File: src/rtl/modulo_step_counter.sv
// Modulo/step up-down counter with wrap or saturate mode, clamped load and registered tc pulse.
// Optional compare output enabled by defining MODULO_STEP_COUNTER_MATCH_EN.
module modulo_step_counter #(
  parameter int N = 8,
  parameter int S = 4
) (
  input  logic         clk,
  input  logic         reset,
  input  logic         enable,
  input  logic         up_down,
  input  logic         mode,
  input  logic         load,
  input  logic [N-1:0] data_in,
  input  logic [N-1:0] mod_max,
  input  logic [S-1:0] step,
`ifdef MODULO_STEP_COUNTER_MATCH_EN
  input  logic [N-1:0] cmp_val,
  output logic         match,
`endif
  output logic [N-1:0] counter,
  output logic         tc,
  output logic         at_max,
  output logic         at_zero
);

  localparam int W = ((N > S) ? N : S) + 1;

  // min(step, mod_max); the result never exceeds mod_max so N+1 bits always suffice
  function automatic logic [N:0] eff_step(input logic [S-1:0] s, input logic [N-1:0] m);
    logic [W-1:0] sw;
    logic [W-1:0] mw;
    sw = W'(s);
    mw = W'(m);
    return (sw < mw) ? (N+1)'(sw) : (N+1)'(mw);
  endfunction

  function automatic logic [N:0] umin(input logic [N:0] a, input logic [N:0] b);
    return (a < b) ? a : b;
  endfunction

  logic [N-1:0] counter_q, counter_d;
  logic         tc_q, tc_d;
  logic [N:0]   cnt, mx, st, sum;

  always_comb begin
    cnt       = {1'b0, counter_q};
    mx        = {1'b0, mod_max};
    st        = eff_step(step, mod_max);
    sum       = cnt + st;
    counter_d = counter_q;
    tc_d      = 1'b0;
    if (load) begin
      counter_d = N'(umin({1'b0, data_in}, mx));
    end else if (enable) begin
      if (mod_max == '0) begin
        counter_d = '0;
        tc_d      = 1'b1;
      end else if (cnt > mx) begin
        // mod_max was lowered below the current count
        counter_d = up_down ? '0 : mod_max;
        tc_d      = 1'b1;
      end else if (st != '0) begin
        if (up_down) begin
          if (mode) begin
            counter_d = N'(umin(sum, mx));
            tc_d      = (sum >= mx);
          end else if (sum <= mx) begin
            counter_d = N'(sum);
          end else begin
            counter_d = N'(sum - mx - 1'b1);
            tc_d      = 1'b1;
          end
        end else begin
          if (mode) begin
            if (cnt <= st) begin
              counter_d = '0;
              tc_d      = 1'b1;
            end else begin
              counter_d = N'(cnt - st);
            end
          end else if (cnt >= st) begin
            counter_d = N'(cnt - st);
          end else begin
            counter_d = N'(cnt + mx + 1'b1 - st);
            tc_d      = 1'b1;
          end
        end
      end
    end
  end

  always_ff @(posedge clk) begin
    if (reset) begin
      counter_q <= '0;
      tc_q      <= 1'b0;
    end else begin
      counter_q <= counter_d;
      tc_q      <= tc_d;
    end
  end

  assign counter = counter_q;
  assign tc      = tc_q;
  assign at_max  = (counter_q == mod_max);
  assign at_zero = (counter_q == '0);

`ifdef MODULO_STEP_COUNTER_MATCH_EN
  logic match_q, match_d;

  always_comb begin
    match_d = (counter_d == cmp_val);
  end

  always_ff @(posedge clk) begin
    if (reset) match_q <= 1'b0;
    else       match_q <= match_d;
  end

  assign match = match_q;
`endif

endmodule

File: config.mk
export PLATFORM = asap7
export DESIGN_NAME = modulo_step_counter
export DESIGN_NICKNAME = d
export VERILOG_FILES = /design/src/rtl/modulo_step_counter.sv
export SDC_FILE = /design/constraint.sdc
export NUM_CORES = 1
export LEC_CHECK = 0
export BUFFER_PORTS_ARGS = -buffer_cell BUFx4_ASAP7_75t_R
export CAP_MARGIN = 20
export CORE_MARGIN = 1
export CORE_UTILIZATION = 30
export CORNER = WC
export DETAILED_ROUTE_END_ITERATION = 7
export PLACE_DENSITY = 0.49
export REMOVE_ABC_BUFFERS = 1
export SLEW_MARGIN = 20
export SYNTH_ARGS = -nofsm -noshare
export SYNTH_HDL_FRONTEND = slang
export SYNTH_SLANG_ARGS = --single-unit
File: constraint.sdc
# times in ps, capacitances in fF
create_clock -name clk -period 2110 [get_ports clk]
set_input_delay 422 -clock clk [delete_from_list [all_inputs] [get_ports clk]]
set_output_delay 422 -clock clk [all_outputs]
set_load 10 [all_outputs]
==> results of run 1 <==
==> path summary, 6_finish.rpt <==
check,start,end,slack (ps),depth (start not counted)
setup reg to reg,counter[0],counter[3],1052,16
hold / removal,counter[0],counter[0],138,1
setup / recovery,mod_max[5],counter[3],540,20
hold reg to reg,counter[0],counter[0],138,1
==> cell type report <==
cell class / count / area, µm²
clock buffer: 4 / 0.379
sequential: 9 / 2.62
timing repair buffer: 38 / 3.82
tap: 94 / 2.74
multi-input combinational: 354 / 41.3
inverter: 54 / 2.38
fill: 839 / 109
==> per-layer routing <==
metal / part of all wire, % / up-vias / wire length [µm]
M3: 49 / 245 / 686
M7: 0 / - / 0
M2: 40 / 2409 / 555
M1: - / 1579 / -
M6: 0 / 0 / 0
M5: 2.3 / 0 / 32
M4: 8.5 / 30 / 118
==> cell usage in the layout (no fill, tap or decap), drive strengths merged, types with 3 or more instances in the layout <==
master and n:
INV 54, AO32 7, OR5 3, AND2 25
OA31 4, MAJ 20, FA 13, NAND2 32
AOI211 4, AO21 29, AOI21 7, AO221 10
OA21 21, OAI21 11, XNOR2 27, DFFHQN 9
NOR2 11, BUF 42, OR3 27, OR4 9
OAI22 4, OA211 20, NOR3 3, OR2 12
AND3 23, XOR2 12, AND4 6
==> power breakdown <==
group	leakage [nW]	internal (W)	total, W	switching [W]
Combinational	519	0.0000233	0.0000475	0.0000237
Sequential	25.3	0.00000470	0.00000618	0.00000146
Clock	5.89	0.00000235	0.00000396	0.00000160
==> logic make-up after synthesis <==
group                    share of synthesized area, %
adder cells (fa/ha/maj)                          10.7
flip-flops                                       5.34
AND/OR/NAND/NOR                                  29.1
AO/OA/AOI/OAI                                    31.4
XOR/XNOR                                         12.7
buffers and inverters                            10.8
==> sequential cells by signal, indices dropped and copies added (netlist names) <==
name,flops
tc,1
counter,8
==> through the flow <==
step                      power (W)  setup WS (ps)  util [%]  hold slack [ps]  instances
after floorplan           0.0000456            606         -              121        417
after global placement    0.0000538            482      32.7              138        549
after detailed placement  0.0000538            466      32.7              139        549
after CTS                 0.0000578            541      32.9              140        553
after global routing      0.0000599            504      32.9              145        553
final                     0.0000577            540      32.9              138        553
==> flow_summary.json, run 1 <==
{
  "gp_congestion": 0.611,
  "cap_violations": 0,
  "critPathTopFamily": "adder cells",
  "start_util_pct": 30.4,
  "min_period_ps": 1570,
  "syn_area_um2": 49.2,
  "wl_per_cell_um": 2.52,
  "grt-ovfl-total": 0,
  "std_cell_rows": 47,
  "use_m3_pct": 15.8,
  "avgSynthCellArea_um2": 0.108,
  "ios": 37,
  "slew_headroom_pct": 35.1,
  "grt_max_degree": 18,
  "die_h_um": 14.8,
  "holdCritPathClass": "reg -> reg",
  "fin_tns_setup_ps": 0,
  "synthTopCellsByArea": "XNOR2x2 8.8%, NAND2x1 5.7%, FAx1 5.4%",
  "async_flop_share_pct": 0,
  "crit_path_end_kind": "register",
  "cts_setup_buffers": 0,
  "grt_usage_pct": 7.73,
  "insertion_delay_ps": 69,
  "hold_viol_final": 0,
  "htreeDepth": 1,
  "skew_ps": 2.63,
  "synthTopCellsByCount": "53 x INVx1, 32 x NAND2x1, 30 x BUFx2",
  "yosysTopAreaCellShare_pct": 8.81,
  "grtUsagem4_pct": 1.68,
  "ir_drop_v": 0.000231,
  "nNetsFinal": 499,
  "post_dp_cell_area_um2": 52.8,
  "fmax_mhz": 637,
  "layout-drive-gt1-share_pct": 41.8,
  "fin_crit_sh_pct": 74.4,
  "grt_use_m2_pct": 18.6,
  "cts.repair.resized": 0,
  "setup_viol": 0,
  "dp_hpwl_um": 1120,
  "crit_chain": "BUFx4 -> OR4x1 -> OR3x1 -> OA211x2 -> AO21x1 -> AND2x2 -> FAx1 -> INVx1 -> FAx1 -> MAJx2 -> INVx1 -> MAJx2 -> INVx1 -> MAJx2 -> AO221x1 -> AO21x2 -> AND2x2 -> OR4x1 -> AO221x1 -> AO32x1",
  "path_class": "in -> reg",
  "final_area_um2": 53.2,
  "crit_slowest_cell": "FAx1",
  "ant_nets": 0,
  "tightest_slew_ps": 208,
  "initialDrtViolationCount": 85,
  "yosys_warnings": 1,
  "worst_ep_arrival_time_ps": 1634,
  "die_w_um": 14.8,
  "top_usage_layer": "M2",
  "p_leak_nw": 550,
  "start_kind": "primary input",
  "syn_inst": 454,
  "viasPerCell": 7.71,
  "cp_max_fo": 13,
  "synth-seq-cells": 9,
  "n_antenna_cell": 0,
  "first_pass_iters": 4,
  "syn2layout_area_growth_pct": 8.18,
  "grt_pass1_wl_um": 2100,
  "synth_top_area_cell": "XNOR2x2",
  "grt_pass1_vias": 3771,
  "cellPowerDensity_nw_per_um2": 1080,
  "cts_buffers": 3,
  "drt_wl_total_um": 1390,
  "die-area_um2": 219,
  "path_buf_inv": 4,
  "ctsLongestPathBuffers": 2,
  "coreArea_um2": 162,
  "rsz0062_at_grt": "false",
  "clk_pin_slew_ps": 23,
  "status": "completed",
  "drcViolationCount": 0,
  "vias": 4263,
  "slew_viol_final": 0,
  "io_buffers": 36,
  "cts-root-buf": "BUFx4",
  "cts_num_sinks": 9,
  "cp.required_ps": 2174,
  "yosysMostFrequentCell": "INVx1",
  "seq_area_frac_synth_pct": 5.34,
  "synth_ff_type": "DFFHQNx1",
  "slowest_delay_ps": 164,
  "synth.distinct_cells": 40,
  "cts_hold_buffers": 0,
  "cts_tree": "done"
}
No activity file was read; power rests on OpenSTA's default activity.
==> run 2: changes to the inputs <==
Clock period 2110 ps to 1620 ps, I/O delays scaled along.
==> flow_summary.json, run 2 (synthesized netlist as in run 1, its figures left out) <==
{
  "status": "completed",
  "io_buffers": 36,
  "grt-ovfl-total": 0,
  "startpoint": "mod_max[5]",
  "cap_violations": 0,
  "die-area_um2": 219,
  "hold_depth": 1,
  "slew_headroom_pct": 34.3,
  "regArea_um2": 2.62,
  "std_cell_rows": 47,
  "start_util_pct": 30.4,
  "endpoint": "counter[3]",
  "viasPerCell": 7.88,
  "start_kind": "primary input",
  "fillCellCount": 823,
  "min_from": "counter[0]",
  "cp_max_fo": 13,
  "nNetsFinal": 501,
  "syn2layout_area_growth_pct": 8.75,
  "grt_usage_pct": 7.74,
  "fmax_mhz": 692,
  "cts_tree": "done",
  "grt_max_degree": 18,
  "cts_setup_buffers": 0,
  "die_h_um": 14.8,
  "grt_pass1_vias": 3785,
  "vias": 4374,
  "n_antenna_cell": 0,
  "post-route-util_pct": 33.1,
  "clk_pin_slew_ps": 27,
  "gp_congestion": 0.620,
  "cts.repair.resized": 0,
  "layout_common_cells": "53 x INVx1, 39 x BUFx4, 32 x NAND2x1",
  "worst_ep_arrival_time_ps": 1513,
  "reg2reg_to": "counter[3]",
  "reg2reg_depth": 16,
  "first_pass_iters": 4,
  "fin_crit_sh_pct": 89.3,
  "worstReg2RegStart": "counter[0]",
  "dp_hpwl_um": 1130,
  "ant_nets": 0,
  "cts_hold_buffers": 0,
  "hold_viol_final": 0,
  "ios": 37,
  "die_w_um": 14.8,
  "cp.required_ps": 1687,
  "insertion_delay_ps": 70,
  "largest_reg_flops": 8,
  "cellPowerDensity_nw_per_um2": 1440,
  "layout-drive-gt1-share_pct": 42.1,
  "cts_num_sinks": 9,
  "ir_drop_v": 0.000313,
  "fin_tns_setup_ps": 0,
  "min_period_ps": 1446,
  "grt_pass1_wl_um": 2110,
  "initialDrtViolationCount": 157,
  "ctsLongestPathBuffers": 2,
  "tightest_slew_ps": 210,
  "reg2reg_slack_ps": 560,
  "p_leak_nw": 556,
  "skew_ps": 5.14,
  "cts-root-buf": "BUFx4",
  "cts_buffers": 3,
  "htreeDepth": 1,
  "slew_viol_final": 0,
  "drt_wl_total_um": 1420,
  "crit_path_end_kind": "register",
  "multi_input_comb_area_um2": 41.3,
  "drcViolationCount": 0,
  "final_common_cell": "INVx1",
  "path_class": "in -> reg",
  "rsz0062_at_grt": "false",
  "wl_per_cell_um": 2.56,
  "holdCritPathClass": "reg -> reg",
  "coreArea_um2": 162,
  "setup_viol": 0
}
==> run 2: changes by cell type in the layout (fill, tap and decap cells not counted), sizes merged <==
cell,delta
BUF,+2
==> run 2: cell type report <==
type | instances | area share (%)
Sequential cell | 9 | 4.91
Clock buffer | 4 | 0.954
Timing Repair Buffer | 40 | 7.42
Inverter | 54 | 4.44
Tap cell | 94 | 5.13
Multi-Input combinational cell | 354 | 77.2
==> run 2: layer usage <==
layer	vias to the layer above	global-route usage (%)	wire length, µm
M3	295	16.3	708
M6	0	0	0
M7	-	0	0
M2	2474	18.9	587
M1	1584	-	-
M5	0	0.442	11
M4	21	1.31	114
==> run 2: worst min path at each step <==
stage               slack, ps         end
global placement          136  counter[0]
CTS                       136  counter[0]
finish                    137  counter[0]
global route              140  counter[0]
floorplan                 121  counter[0]
detailed placement        134  counter[0]
==> run 2: worst max-delay path, cell delays in order <==
cell and delay (ps):
BUFx4 49, OR4x1 78, OR3x1 66, OA211x2 70
AO21x1 60, AND2x2 47, FAx1 51, INVx1 46
FAx1 172, MAJx2 82, INVx1 22, MAJx2 40
INVx1 16, MAJx2 49, AO221x1 65, AO21x2 74
AND2x2 45, OR4x1 56, AO221x1 44, AO32x1 47
==> run 2: power by group <==
part | total [W] | internal (W) | switching, W | leakage [nW]
Clock | 0.00000680 | 0.00000461 | 0.00000218 | 9.19
Combinational | 0.0000627 | 0.0000305 | 0.0000317 | 521
Sequential | 0.00000765 | 0.00000611 | 0.00000151 | 25.3
Total | 0.0000771 | 0.0000412 | 0.0000354 | 556
==> run 2: through the flow <==
stage / area (µm²) / std cells / hold slack (ps) / setup slack, ps / total power [W]
floorplan: 46.3 / 417 / 121 / 214 / 0.0000593
CTS: 53.5 / 555 / 136 / 186 / 0.0000768
global route: 53.5 / 555 / 140 / 134 / 0.0000798
global placement: 53.0 / 551 / 136 / 123 / 0.0000699
detailed placement: 53.0 / 551 / 134 / 109 / 0.0000700
finish: 53.5 / 555 / 137 / 174 / 0.0000771
==> run 3: changes to the inputs <==
Settings changed: CAP_MARGIN 20 to not set, CORE_ASPECT_RATIO set to 0.8.
==> flow_summary.json, run 3 (synthesized netlist as in run 1, its figures left out) <==
{
  "cp.required_ps": 1683,
  "start_util_pct": 30.4,
  "post_dp_cell_area_um2": 52.5,
  "grt_pass1_vias": 3795,
  "die-area_um2": 219,
  "hold-worst-slack_ps": 143,
  "dp_hpwl_um": 1130,
  "cts_buffers": 3,
  "fin_tns_setup_ps": 0,
  "dp.cells": 539,
  "drt_wl_total_um": 1420,
  "viasPerCell": 7.91,
  "worstReg2RegStart": "counter[0]",
  "cts_num_sinks": 9,
  "crit_chain": "BUFx4 -> OR4x1 -> OR3x1 -> OA211x2 -> AO21x1 -> AND2x2 -> FAx1 -> INVx1 -> FAx1 -> MAJx2 -> INVx1 -> MAJx2 -> INVx1 -> MAJx2 -> AO221x1 -> AO21x2 -> AND2x2 -> OR4x1 -> AO221x1 -> AO32x1",
  "grt_pass1_wl_um": 2130,
  "crit_slowest_cell": "FAx1",
  "path_class": "in -> reg",
  "drcViolationCount": 0,
  "coreArea_um2": 162,
  "final_area_um2": 52.9,
  "io_buffers": 36,
  "hold_viol_final": 0,
  "crit_path_end_kind": "register",
  "layout-drive-gt1-share_pct": 41.8,
  "ant_nets": 0,
  "n_antenna_cell": 0,
  "slowest_delay_ps": 173,
  "regArea_um2": 2.62,
  "std_cell_rows": 42,
  "grt_max_degree": 18,
  "cts_tree": "done",
  "cts-root-buf": "BUFx4",
  "fin_cells": 543,
  "layout_common_cells": "53 x INVx1, 39 x BUFx4, 32 x NAND2x1",
  "skew_ps": 1.97,
  "ios": 37,
  "syn2layout_area_growth_pct": 7.59,
  "initialDrtViolationCount": 125,
  "startpoint": "mod_max[5]",
  "cap_violations": 0,
  "gp_congestion": 0.605,
  "min_from": "counter[0]",
  "cts_hold_buffers": 0,
  "insertion_delay_ps": 68,
  "die_h_um": 13.5,
  "die_w_um": 16.3,
  "wl_per_cell_um": 2.61,
  "ir_drop_v": 0.000383,
  "tightest_slew_ps": 212,
  "final_common_cell": "INVx1",
  "start_kind": "primary input",
  "first_pass_iters": 4,
  "worst_ep_arrival_time_ps": 1547,
  "cp_max_fo": 13,
  "cellPowerDensity_nw_per_um2": 1420,
  "fin_crit_sh_pct": 91.6,
  "vias": 4295,
  "min_period_ps": 1484,
  "ctsLongestPathBuffers": 2,
  "grt-ovfl-total": 0,
  "largest_reg_flops": 8,
  "fillCellCount": 802,
  "slew_viol_final": 0,
  "grt_usage_pct": 7.64,
  "rsz0062_at_grt": "false",
  "p_leak_nw": 550,
  "fmax_mhz": 674,
  "htreeDepth": 1,
  "cts_setup_buffers": 0,
  "holdCritPathClass": "reg -> reg",
  "multi_input_comb_area_um2": 41.3,
  "setup_viol": 0,
  "status": "completed",
  "nNetsFinal": 499,
  "slew_headroom_pct": 33.6,
  "clk_pin_slew_ps": 22,
  "cts.repair.resized": 0,
  "post-route-util_pct": 32.7
}
-- run 3: critical path: cells and delay by family --
kind / cells / cell delay (ps)
compound gates: 6 / 362
fa+ha+maj: 5 / 396
buf+inv: 4 / 132
simple gates: 5 / 322
-- run 3: metal layers --
layer  global-route usage [%]  routed length (µm)  up-vias
M3                       14.4                 642      273
M1                          -                   -     1580
M7                          0                   0        -
M5                      0.849                  17        0
M4                       1.64                 150       26
M2                       20.1                 609     2416
M6                          0                   0        0
-- run 3: final timing paths --
path | to | slack [ps] | cells after the start
worst max-delay path | counter[3] | 136 | 20
worst min-delay path | counter[0] | 143 | 1
worst max register to register | counter[3] | 547 | 16
worst min register to register | counter[0] | 143 | 1
-- run 3: area by class of cell --
type,instances,share of cell area [%]
multi-input combinational,354,78.0
timing repair buffer,38,7.22
sequential,9,4.96
tap,84,4.63
inverter,54,4.49
clock buffer,4,0.716
-- run 3: where the power goes --
| group | internal [W] | switching [W] | total [W] |
|---|---|---|---|
| sequential | 0.00000612 | 0.00000197 | 0.00000812 |
| combinational | 0.0000304 | 0.0000310 | 0.0000619 |
| clock | 0.00000306 | 0.00000198 | 0.00000504 |
| total | 0.0000396 | 0.0000349 | 0.0000751 |
-- run 3: through the flow --
step / power, W / worst slack (ps)
final: 0.0000751 / 136
after global routing: 0.0000783 / 93.9
after CTS: 0.0000751 / 145
after detailed placement: 0.0000700 / 74.7
after global placement: 0.0000703 / 87.7
after floorplan: 0.0000593 / 214
